--- config.mk ---
export PLATFORM = ihp-sg13g2
export DESIGN_NAME = struct_packet_summer
export DESIGN_NICKNAME = d
export VERILOG_FILES = /design/src/rtl/struct_packet_summer.sv
export SDC_FILE = /design/constraint.sdc
export NUM_CORES = 1
export LEC_CHECK = 0
export BUFFER_PORTS_ARGS = -buffer_cell sg13g2_buf_2
export CORE_MARGIN = 24
export CORE_UTILIZATION = 30
export CTS_CLUSTER_SIZE = 8
export DETAILED_ROUTE_END_ITERATION = 8
export GPL_ROUTABILITY_DRIVEN = 0
export PLACE_DENSITY = 0.51
export SLEW_MARGIN = 20
export SYNTH_ARGS = -nofsm -noshare
export SYNTH_HDL_FRONTEND = slang
export SYNTH_SLANG_ARGS = --single-unit
--- constraint.sdc ---
create_clock -name clk -period 3.5 [get_ports clk]
set_input_delay 0.175 -clock clk [delete_from_list [all_inputs] [get_ports clk]]
set_output_delay 0.175 -clock clk [all_outputs]
set_load 0.1 [all_outputs]
--- src/rtl/struct_packet_summer.sv ---
// Packet summer: accumulates 32-bit beats per packet and queues {sum, carry} results.
// Latency: a result is visible on struct_output the cycle after its last beat is sampled.
// Backpressure: none upstream; results wait in the FIFO, and a result completing while it is full with no pop is dropped and counted.

package some_structs;
  typedef struct packed {
    logic        a_flag;
    logic [31:0] a_vector;
  } struct1_t;

  typedef struct packed {
    logic     valid;
    struct1_t a_substruct;
  } struct2_t;
endpackage

// Generic synchronous FIFO; push into a full FIFO is accepted only alongside a pop.
// Latency: a pushed word reaches head_dat the cycle after the push if the FIFO was empty.
// Backpressure: a push into a full FIFO without a pop is ignored; the caller owns the drop policy.
module sync_fifo #(
  parameter int W     = 8,
  parameter int DEPTH = 4
) (
  input  logic                       clk,
  input  logic                       rst,
  input  logic                       push_vld,
  input  logic [W-1:0]               push_dat,
  input  logic                       pop_vld,
  output logic [W-1:0]               head_dat,
  output logic [$clog2(DEPTH+1)-1:0] level,
  output logic                       full,
  output logic                       empty
);
  localparam int AW = (DEPTH > 1) ? $clog2(DEPTH) : 1;
  localparam int LW = $clog2(DEPTH+1);

  logic [W-1:0]  mem [DEPTH];
  logic [AW-1:0] rd_ptr;
  logic [AW-1:0] wr_ptr;
  logic          do_push;
  logic          do_pop;

  assign full     = (level == LW'(DEPTH));
  assign empty    = (level == '0);
  assign do_pop   = pop_vld && !empty;
  assign do_push  = push_vld && (!full || do_pop);
  assign head_dat = mem[rd_ptr];

  always_ff @(posedge clk) begin
    if (do_push) mem[wr_ptr] <= push_dat;
  end

  always_ff @(posedge clk) begin
    if (rst) begin
      rd_ptr <= '0;
      wr_ptr <= '0;
      level  <= '0;
    end else begin
      if (do_push) wr_ptr <= wr_ptr + 1'b1;
      if (do_pop)  rd_ptr <= rd_ptr + 1'b1;
      if (do_push && !do_pop)      level <= level + 1'b1;
      else if (do_pop && !do_push) level <= level - 1'b1;
    end
  end
endmodule

// Sums packet beats and hands {sum, carry} results to downstream through a small queue.
// Latency: 1 cycle from the last beat to a valid result when the queue is empty.
// Backpressure: out_ready pops the head; a result completing into a full queue without a pop is dropped.
module struct_packet_summer #(
  parameter int FIFO_DEPTH = 4
) (
  input  logic                            clk,
  input  logic                            rst,
  input  some_structs::struct2_t          struct_input,
  output some_structs::struct2_t          struct_output,
  input  logic                            out_ready,
  output logic [$clog2(FIFO_DEPTH):0]     fifo_level,
  output logic                            drop_pulse,
  output logic [7:0]                      drop_count
);
  typedef enum logic {IDLE, ACCUM} state_t;

  state_t      state;
  logic [31:0] sum;
  logic        carry;

  logic        beat_vld;
  logic        beat_last;
  logic [31:0] beat_dat;
  logic [32:0] add_full;
  logic        res_vld;
  some_structs::struct1_t res_dat;
  some_structs::struct1_t head_dat;
  logic        fifo_full;
  logic        fifo_empty;
  logic        pop_vld;
  logic        drop;

  assign beat_vld  = struct_input.valid;
  assign beat_last = struct_input.a_substruct.a_flag;
  assign beat_dat  = struct_input.a_substruct.a_vector;

  // An idle FSM starts a fresh packet, so the stale sum and carry are ignored there.
  assign add_full = (state == ACCUM) ? ({1'b0, sum} + {1'b0, beat_dat}) : {1'b0, beat_dat};
  assign res_dat.a_vector = add_full[31:0];
  assign res_dat.a_flag   = (state == ACCUM) && (carry || add_full[32]);
  assign res_vld          = beat_vld && beat_last;

  always_ff @(posedge clk) begin
    if (rst) begin
      state <= IDLE;
      sum   <= '0;
      carry <= 1'b0;
    end else if (beat_vld) begin
      if (beat_last) begin
        state <= IDLE;
      end else begin
        state <= ACCUM;
        sum   <= res_dat.a_vector;
        carry <= res_dat.a_flag;
      end
    end
  end

  assign pop_vld = !fifo_empty && out_ready;
  assign drop    = res_vld && fifo_full && !pop_vld;

  sync_fifo #(
    .W     ($bits(some_structs::struct1_t)),
    .DEPTH (FIFO_DEPTH)
  ) u_result_fifo (
    .clk      (clk),
    .rst      (rst),
    .push_vld (res_vld),
    .push_dat (res_dat),
    .pop_vld  (pop_vld),
    .head_dat (head_dat),
    .level    (fifo_level),
    .full     (fifo_full),
    .empty    (fifo_empty)
  );

  always_comb begin
    struct_output = '0;
    if (!fifo_empty) begin
      struct_output.valid       = 1'b1;
      struct_output.a_substruct = head_dat;
    end
  end

  always_ff @(posedge clk) begin
    if (rst) begin
      drop_pulse <= 1'b0;
      drop_count <= '0;
    end else begin
      drop_pulse <= drop;
      if (drop && (drop_count != 8'hFF)) drop_count <= drop_count + 1'b1;
    end
  end
endmodule

==> metrics.md, run 1 <==
| Metric | Value |
|---|---|
| Worst EP required | `around 3.8 ns` |
| Top_reg_cell synth | `dfrbpq_1` |
| Area leader, netlist | `dfrbpq_1` |
| Total die area | `a little over 0.09 sq mm` |
| Worst-path clk slew | `~0.04 ns` |
| Syn Area/Cell | `approximately 16 sq um` |
| PD cells | `266.3 mW/mm^2` |
| Setup WS pre-CTS | `a little over 1 ns` |
| WS Path Type | `reg2reg` |
| CP startpoint kind | `flip-flop` |
| I/O pin cnt | `83` |
| Maximum clock path buffer count | `3` |
| RSZ-0062 raised after global routing | `false` |
| Part of the power in registers | `between 50% and 60%` |
| DIE WIDTH | `between 300 and 400 um` |
| Peak supply drop | `approximately 5.2 mV` |
| Worst Hold Class | `in2reg` |
| Iteration-0 DRC Markers | `roughly 350` |
| Seq cells post-synth | `184` |
| Starting Density | `30.65%` |
| Gate power share | `a little over a tenth` |
| Tap Cells | `0` |
| Int Pwr | `a little under 5000 uW` |
| Final Hold Slack | `approximately 0.036 ns` |
| Final hold viol count | `0` |
| Initial antenna violation count | `0` |
| Sw Ratio | `just under 20%` |
| CTS root buf | `buf_8` |
| Drt drc | `0` |
| Count of buffers from port buffering | `between 80 and 90` |
| Register-to-Register Path Depth | `13` |
| Vias per inst | `5.731` |
| Max_cap viols | `0` |
| Syn. warnings | `1` |
| Mapped Area | `slightly below 0.02 sq mm` |
| Cell Area, Placed | `between 0.02 and 0.025 sq mm` |
| Final setup vio count | `0` |
| Setup TNS | `0 ns` |
| Worst Clk Skew | `~0.0094 ns` |
| Synth area leaders | `dfrbpq_1 46%, o21ai_1 7.2%, mux4_1 6.5%` |
| FF-to-FF setup slack | `around 0.94 ns` |
| Total number of vias | `8642` |
| Vias in the first global route | `roughly 9000` |
| Number of library cell types mapped by synthesis | `38` |
| CTS buffer count | `between 40 and 50` |
| Max-fanout violation count | `1` |
| Largest net degree at the start of global routing | `17` |
| Crit share post-route | `between 70% and 80%` |
| Remaining Overflow, GRT | `0` |
| Fmax | `391.3 MHz` |
| Status | `finished, violations left` |
| Max Slew Vio Count | `0` |
| Latest clock arrival within the worst-skew pair | `about 0.38 ns` |
| Htree depth | `5` |
| Antenna-violating nets left | `0` |
| Most frequent cells in the layout | `184 x dfrbpq_1, 184 x tiehi, 165 x nand2_1` |
| Synth top area share | `around 46%` |
| Leak | `2.638 uW` |
| Measured slew at the worst slew-check pin | `~0.45 ns` |
| Post-synthesis sequential area ratio | `between 40% and 50%` |
| Layout Area Growth over Synthesis | `17.32%` |
| Share of post-route cells with drive strength above 1 | `around a tenth` |
| Antenna Cells | `0` |
| DRT Pass-1 Iters | `5` |
| Post-Syn Instances | `approximately 1200` |
| Core Region | `between 0.06 and 0.07 sq mm` |
| Headroom to the max-slew limit | `82.17%` |
| Hpwl dp | `roughly 31000 um` |
| Wire length on Metal2 | `about 20000 um` |
| Failing checks | `fanout limit` |
| Final instance area | `~0.023 sq mm` |
| First-pass GRT wire length | `60800 um` |
| Clock power frac | `roughly a third` |
| Critical Path End Type | `flip-flop` |
| Final min period | `2.555 ns` |
| Final setup margin | `roughly 0.94 ns` |
| CTS tree | `done` |
| Crit path DAT | `2.81 ns` |
| Routed WL | `39480 um` |
| P_sw | `~1200 uW` |
| Worst Path Max Fanout | `6` |
| DR WL Metal3 | `19390 um` |
| Wire length per cell | `between 20 and 30 um` |
| FP Rows | `66` |
| Final nets | `1539` |
| Worst Hold Depth | `3` |
| Post-CTS Resized | `0` |
| DR WL Metal4 | `~280 um` |
| Clock sinks | `between 150 and 200` |
| Die Span Y | `slightly above 300 um` |
| Total track usage | `5.747%` |
## cell type report
type,instances,area (sq um)
fill,4100,40570
multi-input combinational,890,9346
sequential,184,9014
clock buffer,49,1504
timing repair buffer,170,1406
tie,184,1335
inverter,23,127.0
clock inverter,8,43.55
## critical path, cell delays in order (launching register included)
cell and delay [ns]:
dfrbpq_1 0.23, or2_1 0.14, a221oi_1 0.17, o21ai_1 0.12, or4_1 0.22, a221oi_1 0.20
o21ai_1 0.12, a21o_1 0.22, a21o_1 0.20, a21o_1 0.14, a21o_1 0.12, a22oi_1 0.08
a21oi_1 0.07, dlygate4sd3_1 0.38
## flip-flops by register name (all words and copies together), names as in the netlist, named ones only
register and cells:
u_result_fifo.wr_ptr 2, drop_pulse 1, u_result_fifo.level 3, state 1, carry 1, u_result_fifo.mem 132
u_result_fifo.rd_ptr 2, sum 32, drop_count 8
## layer usage
metal   up-vias  global-route usage, %  part of all wire (%)
Metal5        -                      0                 0.089
Metal4        2                      0                  0.71
Metal3       64                  10.33                    49
Metal2     3881                  12.86                    50
Metal1     4695                      -                     -
## worst paths after layout
kind | from | end
min | struct_input[22] | sum[22]$_SDFFE_PP0P_
max | sum[14]$_SDFFE_PP0P_ | sum[30]$_SDFFE_PP0P_
max reg2reg | sum[14]$_SDFFE_PP0P_ | sum[30]$_SDFFE_PP0P_
min reg2reg | u_result_fifo.mem[3][29]$_DFFE_PP_ | u_result_fifo.mem[3][29]$_DFFE_PP_
## kinds of logic after synthesis
| logic type | after synthesis | share of synthesized area [%] |
|---|---|---|
| mux | 48 | 7.888 |
| compound gates | 286 | 14.26 |
| flops | 184 | 46.43 |
| other cells | 1 | 0.03738 |
| buf+inv | 135 | 5.393 |
| simple gates | 480 | 20.31 |
| xor+xnor | 76 | 5.682 |
## power by group through the flow
stage                     clock network, uW  registers (uW)  logic (uW)
after floorplan                           0            3330         526
after global placement                    0            3380         652
after detailed placement                  0            3380         662
after CTS                              2090            3360         666
after global routing                   2180            3380         743
final                                  2060            3350         658
## what timing repair did
item                                   in CTS  in global routing
hold buffers                                2                  0
setup buffers                               0                  0
endpoints found under the hold margin       2                  0
## synthesized netlist by cell type, types with 4 or more instances
library cell / n
nor2b_1: 10
xnor2_1: 44
buf_4: 8
a21oi_1: 81
nor3_1: 10
buf_1: 85
nand3b_1: 4
nand3_1: 29
mux2_1: 14
nand2_1: 165
or3_1: 4
o21ai_1: 155
a21o_1: 18
mux4_1: 33
nand4_1: 8
a22oi_1: 18
nor4_1: 9
buf_2: 18
nor2_1: 137
inv_1: 22
a221oi_1: 11
xor2_1: 32
nand2b_1: 9
or2_1: 16
and2_1: 65
dfrbpq_1: 184
## per-stage QoR
| stage | total power (uW) | instances | util, % |
|---|---|---|---|
| finish | 6066 | 1508 | 35.95 |
| global placement | 4030 | 1449 | 33.46 |
| detailed placement | 4044 | 1449 | 33.46 |
| floorplan | 3860 | 1393 | - |
| CTS | 6113 | 1508 | 35.95 |
| global route | 6303 | 1508 | 35.95 |
No activity file was read; power rests on OpenSTA's default activity.
==> run 2: changes to the inputs <==
==> constraint.sdc (replaced) <==
create_clock -name clk -period 2.45 [get_ports clk]
set_input_delay 0.1225 -clock clk [delete_from_list [all_inputs] [get_ports clk]]
set_output_delay 0.1225 -clock clk [all_outputs]
set_load 0.1 [all_outputs]
==> run 2 against run 1 <==
The run still ends with fanout limit unresolved; worst hold slack gained 0.032 ns; routed wire length grew 0.76%; sequential share of layout area down 0.44 points.
==> metrics.md, run 2 (same netlist as run 1, synthesis figures left out) <==
| Metric | Value |
|---|---|
| DR WL Metal4 | `247 um (-12%)` |
| PD cells | `377.0 mW/mm^2 (+42%)` |
| DR WL Metal3 | `19440 um (+0.28%)` |
| Crit share post-route | `90.55% (+18 points)` |
| Remaining Overflow, GRT | `0 (unchanged)` |
| Count of buffers from port buffering | `82 (unchanged)` |
| Wire length per cell | `25.93 um (-0.94%)` |
| FF-to-FF setup slack | `0.23 ns (-0.71 ns)` |
| Headroom to the max-slew limit | `84.57% (+2.4 points)` |
| Most frequent cells in the layout | `184 x dfrbpq_1, 184 x tiehi, 165 x nand2_1` |
| CTS tree | `done` |
| Leak | `2.610 uW (-1.1%)` |
| Worst EP required | `2.69 ns (-1.07 ns)` |
| Die Span Y | `302.4 um (unchanged)` |
| Final hold viol count | `0 (unchanged)` |
| Int Pwr | `6965 uW (+43%)` |
| Worst Hold Depth | `4 (+1)` |
| Max-fanout violation count | `1 (unchanged)` |
| Failing checks | `fanout limit` |
| Worst Clk Skew | `0.005307 ns (-0.004143 ns)` |
| Post-route core utilization | `36.36% (+0.41 points)` |
| Largest regs | `u_result_fifo.mem x132, sum x32, drop_count x8` |
| Total die area | `0.09144 sq mm (unchanged)` |
| Worst Hold Class | `in2reg` |
| Tap Cells | `0 (unchanged)` |
| Maximum clock path buffer count | `3 (unchanged)` |
| Antenna-violating nets left | `0 (unchanged)` |
| Total number of vias | `8744 (+1.2%)` |
| Register-to-Register Path Depth | `13 (unchanged)` |
| Part of the power in registers | `55.1% (-0.2 points)` |
| Final Hold Slack | `0.06871 ns (+0.03244 ns)` |
| Peak supply drop | `8.737 mV (+68%)` |
| Vias in the first global route | `9259 (+3.4%)` |
| Worst Path Max Fanout | `6 (unchanged)` |
| Sw Ratio | `19.77% (+0.028 points)` |
| Layout Area Growth over Synthesis | `18.64%` |
| Measured slew at the worst slew-check pin | `0.3870 ns (-0.06015 ns)` |
| Gate power share | `11.0% (+0.2 points)` |
| Final nets | `1565 (+1.7%)` |
| FP Rows | `66 (unchanged)` |
| Worst-path clk slew | `0.03 ns (about the same)` |
| I/O pin cnt | `83 (unchanged)` |
| Core Region | `0.06335 sq mm (unchanged)` |
| P_sw | `1717 uW (+43%)` |
| Crit path DAT | `2.46 ns (-0.35 ns)` |
| Final min period | `2.218 ns (-0.3370 ns)` |
| Htree depth | `5 (unchanged)` |
| Antenna Cells | `0 (unchanged)` |
| Clock power frac | `33.8% (about the same)` |
| Hold endpoint | `sum[28]$_SDFFE_PP0P_` |
| Reg with most FFs | `u_result_fifo.mem` |
| CTS buffer count | `49 (unchanged)` |
| Max_cap viols | `0 (unchanged)` |
| First-pass GRT wire length | `60870 um (+0.12%)` |
| Clock sinks | `184 (unchanged)` |
| Reg2reg start | `sum[14]$_SDFFE_PP0P_` |
| Fmax | `450.8 MHz (+15%)` |
| Vias per inst | `5.700 (-0.53%)` |
| Share of post-route cells with drive strength above 1 | `10.37% (+0.62 points)` |
| Hold Path Origin | `struct_input[28]` |
| DIE WIDTH | `302.4 um (unchanged)` |
| DRT Pass-1 Iters | `4 (-1)` |
| Routed WL | `39780 um (+0.76%)` |
| Total track usage | `5.779% (+0.032 points)` |
| CP startpoint kind | `flip-flop` |
| Final setup vio count | `0 (unchanged)` |
| Worst r2r dst | `u_result_fifo.mem[3][30]$_DFFE_PP_` |
| Hpwl dp | `31450 um (+0.76%)` |
| Max Slew Vio Count | `0 (unchanged)` |
| Wire length on Metal2 | `20090 um (+1.6%)` |
| Initial antenna violation count | `0 (unchanged)` |
| Iteration-0 DRC Markers | `354 (+1.7%)` |
| Starting Density | `30.65% (unchanged)` |
| Status | `finished, violations left` |
| Drt drc | `0 (unchanged)` |
| CTS root buf | `buf_8` |
| Latest clock arrival within the worst-skew pair | `0.38 ns (about the same)` |
| WS Path Type | `reg2reg` |
| Largest register FFs | `132 (unchanged)` |
| Critical Path End Type | `flip-flop` |
| Largest net degree at the start of global routing | `17 (unchanged)` |
-- run 2: changes by cell type in the layout (fill, tap and decap cells not counted) --
cell	delta
nor4_1	-1
nor4_2	+1
dlygate4sd3_1	+2
buf_1	+13
buf_4	+1
buf_8	+1
buf_2	+9
-- run 2: power by group through the flow --
stage,combinational (uW),sequential [uW],clock (uW)
3_3_place_gp,944,4830,0
4_1_cts,967,4790,2990
2_1_floorplan,752,4760,0
6_report,958,4790,2940
5_1_grt,1080,4820,3120
3_5_place_dp,959,4830,0
-- run 2: how the worst max path moves through the flow --
stage / from / endpoint / slack (ns) / depth (start not counted)
global route: sum[14]$_SDFFE_PP0P_ / u_result_fifo.mem[1][26]$_DFFE_PP_ / -0.003 / 14
finish: sum[14]$_SDFFE_PP0P_ / u_result_fifo.mem[3][30]$_DFFE_PP_ / 0.23 / 13
CTS: sum[1]$_SDFFE_PP0P_ / u_result_fifo.mem[1][28]$_DFFE_PP_ / 0.11 / 12
global placement: sum[14]$_SDFFE_PP0P_ / u_result_fifo.mem[1][32]$_DFFE_PP_ / 0.14 / 13
floorplan: sum[14]$_SDFFE_PP0P_ / u_result_fifo.mem[0][31]$_DFFE_PP_ / 0.39 / 15
detailed placement: sum[14]$_SDFFE_PP0P_ / u_result_fifo.mem[0][32]$_DFFE_PP_ / 0.12 / 13
-- run 2: per-stage QoR --
stage / area, sq um / power, uW / setup WS [ns] / cells / TNS (ns)
6_report: 23030 / 8684 / 0.2316 / 1534 / 0
5_1_grt: 23030 / 9023 / -0.003481 / 1534 / -0.003481
4_1_cts: 22980 / 8750 / 0.1081 / 1529 / 0
3_5_place_dp: 21370 / 5789 / 0.1224 / 1468 / 0
3_3_place_gp: 21370 / 5769 / 0.1363 / 1468 / 0
2_1_floorplan: 20740 / 5514 / 0.3903 / 1393 / 0
-- run 2: what timing repair did --
action / in CTS / in global routing
gates resized for setup: 0 / 2
hold buffers: 4 / 0
hold endpoints to repair: 6 / 0
setup buffers: 0 / 5
endpoints found under the setup margin: 0 / 32
-- run 2: cell type report --
class | instances | area [sq um]
multi-input combinational | 890 | 9357
clock buffer | 49 | 1504
fill | 4152 | 40310
sequential | 184 | 9014
clock inverter | 8 | 43.55
timing repair buffer | 196 | 1653
inverter | 23 | 127.0
tie | 184 | 1335
-- run 2: critical path: stages, from the launching register on --
cell and delay [ns]:
dfrbpq_1 0.23, or2_1 0.14, a221oi_1 0.19, o21ai_1 0.14
or4_1 0.22, a221oi_1 0.09, buf_2 0.14, or2_1 0.13
a21oi_1 0.06, nor4_2 0.21, xnor2_1 0.13, nand2_1 0.08
xor2_1 0.22, o21ai_1 0.13
-- run 2: per-layer routing --
layer	track usage [%]	share of wire (%)
Metal3	10.47	49
Metal4	0	0.62
Metal2	12.83	51
Metal5	0	0.010
==> run 3: changes to the inputs <==
--- a/config.mk
+++ b/config.mk
@@ -5,6 +5,7 @@
 export SDC_FILE = /design/constraint.sdc
 export NUM_CORES = 1
 export LEC_CHECK = 0
+export ABC_AREA = 1
 export BUFFER_PORTS_ARGS = -buffer_cell sg13g2_buf_2
 export CORE_MARGIN = 24
 export CORE_UTILIZATION = 30
@@ -12,6 +13,7 @@
 export DETAILED_ROUTE_END_ITERATION = 8
 export GPL_ROUTABILITY_DRIVEN = 0
 export PLACE_DENSITY = 0.51
+export RECOVER_POWER = 100
 export SLEW_MARGIN = 20
 export SYNTH_ARGS = -nofsm -noshare
 export SYNTH_HDL_FRONTEND = slang
==> run 3 against run 2 <==
The flow finishes with violations (fanout limit, setup timing); flip-flop and latch count did not move; global-route usage rose by 0.095 points; die area fell by 4.1%; first-iteration DRC count fell by 22%; non-clock buffer count rose by 83; core utilization rose by 1.7 points; fmax fell by 14%; via count rose by 3.2%; critical endpoint is now u_result_fifo.mem[0][14]$_DFFE_PP_; largest power group unchanged.
==> metrics.md, run 3 <==
| Metric | Value |
|---|---|
| Max-fanout violation count | `1 (unchanged)` |
| Iteration-0 DRC Markers | `275 (-22%)` |
| Max Slew Vio Count | `0 (unchanged)` |
| Layout Area Growth over Synthesis | `23.45%` |
| Area leader, netlist | `dfrbpq_1` |
| Starting Density | `30.82% (+0.18 points)` |
| Total power | `10800 uW (+24%)` |
| CTS buffer count | `49 (unchanged)` |
| Hold endpoint | `u_result_fifo.mem[2][28]$_DFFE_PP_` |
| PD cells | `473.5 mW/mm^2 (+26%)` |
| Worst Hold Class | `in2reg` |
| Max_cap viols | `0 (unchanged)` |
| Mapped Area | `0.01847 sq mm (-4.9%)` |
| Antenna Cells | `0 (unchanged)` |
| Worst Hold Depth | `3 (-1)` |
| Crit path DAT | `2.81 ns (+0.35 ns)` |
| Share of post-route cells with drive strength above 1 | `13.12% (+2.8 points)` |
| CP startpoint kind | `flip-flop` |
| Worst Path Max Fanout | `5 (-1)` |
| Number of library cell types mapped by synthesis | `28 (-26%)` |
| Register-to-Register Path Depth | `34 (+21)` |
| Vias in the first global route | `9431 (+1.9%)` |
| Top_reg_cell synth | `dfrbpq_1` |
| Post-synthesis sequential area ratio | `48.81% (+2.4 points)` |
| Tap Cells | `0 (unchanged)` |
| Maximum clock path buffer count | `3 (unchanged)` |
| FF-to-FF setup slack | `-0.12 ns (-0.35 ns)` |
| Most common cell after layout, fill and taps aside | `a21oi_1` |
| Count of buffers from port buffering | `82 (unchanged)` |
| Headroom to the max-slew limit | `81.84% (-2.7 points)` |
| Total number of vias | `9023 (+3.2%)` |
| First-pass GRT wire length | `60380 um (-0.80%)` |
| FP Rows | `64 (-3.0%)` |
| Final hold viol count | `0 (unchanged)` |
| Largest regs | `u_result_fifo.mem x132, sum x32, drop_count x8` |
| Critical Path End Type | `flip-flop` |
| Die Span Y | `296.1 um (-2.1%)` |
| Routed WL | `39290 um (-1.2%)` |
| Seq cells post-synth | `184 (unchanged)` |
| Reg2reg start | `sum[0]$_SDFFE_PP0P_` |
| Hpwl dp | `29790 um (-5.3%)` |
| Vias per inst | `5.286 (-7.3%)` |
| DIE WIDTH | `296.1 um (-2.1%)` |
| DRT Pass-1 Iters | `4 (unchanged)` |
| Reg with most FFs | `u_result_fifo.mem` |
| Largest register FFs | `132 (unchanged)` |
| Wire length per cell | `23.02 um (-11%)` |
| Antenna-violating nets left | `0 (unchanged)` |
| Worst EP required | `2.69 ns (about the same)` |
| Final min period | `2.571 ns (+0.3528 ns)` |
| Failing checks | `fanout limit, setup timing` |
| Initial antenna violation count | `0 (unchanged)` |
| Peak supply drop | `5.413 mV (-38%)` |
| CTS root buf | `buf_8` |
| Slowest stage cell, crit path | `dfrbpq_1` |
| Clock sinks | `184 (unchanged)` |
| DR WL Metal3 | `19080 um (-1.9%)` |
| Crit share post-route | `104.9% (+14 points)` |
| Post-synth top cells | `265 x a21oi_1, 186 x nor2_1, 184 x dfrbpq_1` |
| Remaining Overflow, GRT | `0 (unchanged)` |
| Worst-path clk slew | `0.03 ns (about the same)` |
| Fmax | `388.9 MHz (-14%)` |
| DR WL Metal4 | `307 um (+24%)` |
| Total track usage | `5.874% (+0.095 points)` |
| RSZ-0062 raised after global routing | `true` |
| Drt drc | `0 (unchanged)` |
| Worst r2r dst | `u_result_fifo.mem[0][14]$_DFFE_PP_` |
| Worst path max stage delay | `0.19 ns (-0.04 ns)` |
| I/O pin cnt | `83 (unchanged)` |
| Status | `finished, violations left` |
| WS Path Type | `reg2reg` |
| CTS tree | `done` |
| Syn Area/Cell | `14.61 sq um (-8.9%)` |
| Wire length on Metal2 | `19910 um (-0.92%)` |
| Largest net degree at the start of global routing | `17 (unchanged)` |
| Fill count | `3952 (-4.8%)` |
| Final setup vio count | `26 (+26)` |
| Leak | `2.412 uW (-7.6%)` |
| Syn. warnings | `1 (unchanged)` |
| Final setup margin | `-0.1212 ns (-0.3528 ns)` |
| Final nets | `1738 (+11%)` |
| Latest clock arrival within the worst-skew pair | `0.38 ns (about the same)` |
| Synth area leaders | `dfrbpq_1 49%, a21oi_1 13%, nor2_1 7.3%` |
| Measured slew at the worst slew-check pin | `0.4552 ns (+0.06821 ns)` |
| Setup WS pre-CTS | `-0.08028 ns (-0.2026 ns)` |
| Total die area | `0.08769 sq mm (-4.1%)` |
| Most used cell, CP | `buf_1` |
| Post-Syn Instances | `1264 (+4.5%)` |
| Top-count cell post-synth | `a21oi_1` |
| Htree depth | `5 (unchanged)` |
| Core Region | `0.05992 sq mm (-5.4%)` |
| Synth top area share | `48.81% (+2.4 points)` |
| Hold Path Origin | `struct_input[28]` |
| Worst Clk Skew | `0.006428 ns (+0.001121 ns)` |
| Most frequent cells in the layout | `242 x a21oi_1, 196 x buf_1, 186 x nor2_1` |
==> run 3: worst max-delay path by stage <==
stage / startpoint / end / cells past startpoint
floorplan: sum[0]$_SDFFE_PP0P_ / carry$_SDFFE_PP0P_ / 36
detailed placement: struct_input[0] / u_result_fifo.mem[2][29]$_DFFE_PP_ / 35
CTS: sum[0]$_SDFFE_PP0P_ / u_result_fifo.mem[2][29]$_DFFE_PP_ / 34
global placement: struct_input[0] / u_result_fifo.mem[2][32]$_DFFE_PP_ / 37
finish: sum[0]$_SDFFE_PP0P_ / u_result_fifo.mem[0][14]$_DFFE_PP_ / 34
global route: sum[0]$_SDFFE_PP0P_ / u_result_fifo.mem[0][14]$_DFFE_PP_ / 34
==> run 3: logic make-up (layout without fill, tap and decap cells) <==
| kind of cell | Yosys count | after routing | synth area share (%) |
|---|---|---|---|
| buffers and inverters | 174 | 434 | 7.869 |
| AND/OR/NAND/NOR | 513 | 513 | 23.13 |
| other | 1 | 184 | 0.03930 |
| flip-flops | 184 | 184 | 48.81 |
| XOR/XNOR | 27 | 27 | 2.122 |
| AO/OA/AOI/OAI | 365 | 365 | 18.04 |
==> run 3: worst max-delay path, delay by kind of cell (launching register included) <==
| kind | cells | cell delay (ns) |
|---|---|---|
| simple gates | 15 | 0.88 |
| flops | 1 | 0.19 |
| buf+inv | 15 | 0.96 |
| compound gates | 3 | 0.34 |
| xor+xnor | 1 | 0.09 |
==> run 3: report_power, final <==
| group | switching [uW] | internal, uW |
|---|---|---|
| sequential | 225 | 4940 |
| clock | 998 | 1950 |
| combinational | 1920 | 761 |
| total | 3140 | 7650 |
==> run 3: timing repair <==
item | in CTS | in global routing
gates resized for setup | 8 | 25
hold buffers | 4 | 0
hold endpoints to repair | 5 | 0
setup endpoints to repair | 23 | 65
setup buffers | 47 | 22
pin swaps | 4 | 15
==> run 3: cell type report <==
type	count	area (sq um)	share of cell area (%)
Tie cell	184	1335	5.857
Inverter	98	535.2	2.348
Clock buffer	49	1504	6.597
Multi-Input combinational cell	905	8156	35.77
Timing Repair Buffer	279	2210	9.693
Sequential cell	184	9016	39.54
Clock inverter	8	43.55	0.1910
==> run 3: layer usage <==
metal,GRT usage [%],part of all wire [%],vias up
Metal4,0.07733,0.78,0
Metal3,10.58,49,53
Metal2,13.04,51,3997
Metal1,-,-,4973
Metal5,0,0,-
==> run 3: metrics by stage <==
step | util (%) | setup TNS [ns] | std cells | area [sq um] | hold WS (ns)
after floorplan | - | 0 | 1447 | 19800 | 0.2371
after global placement | 34.48 | -0.5303 | 1593 | 20660 | 0.2897
after detailed placement | 34.48 | -1.366 | 1593 | 20660 | 0.2909
after CTS | 37.80 | -0.2578 | 1701 | 22650 | 0.009721
after global routing | 38.05 | -13.46 | 1707 | 22800 | 0.01305
final | 38.05 | -1.395 | 1707 | 22800 | 0.03907
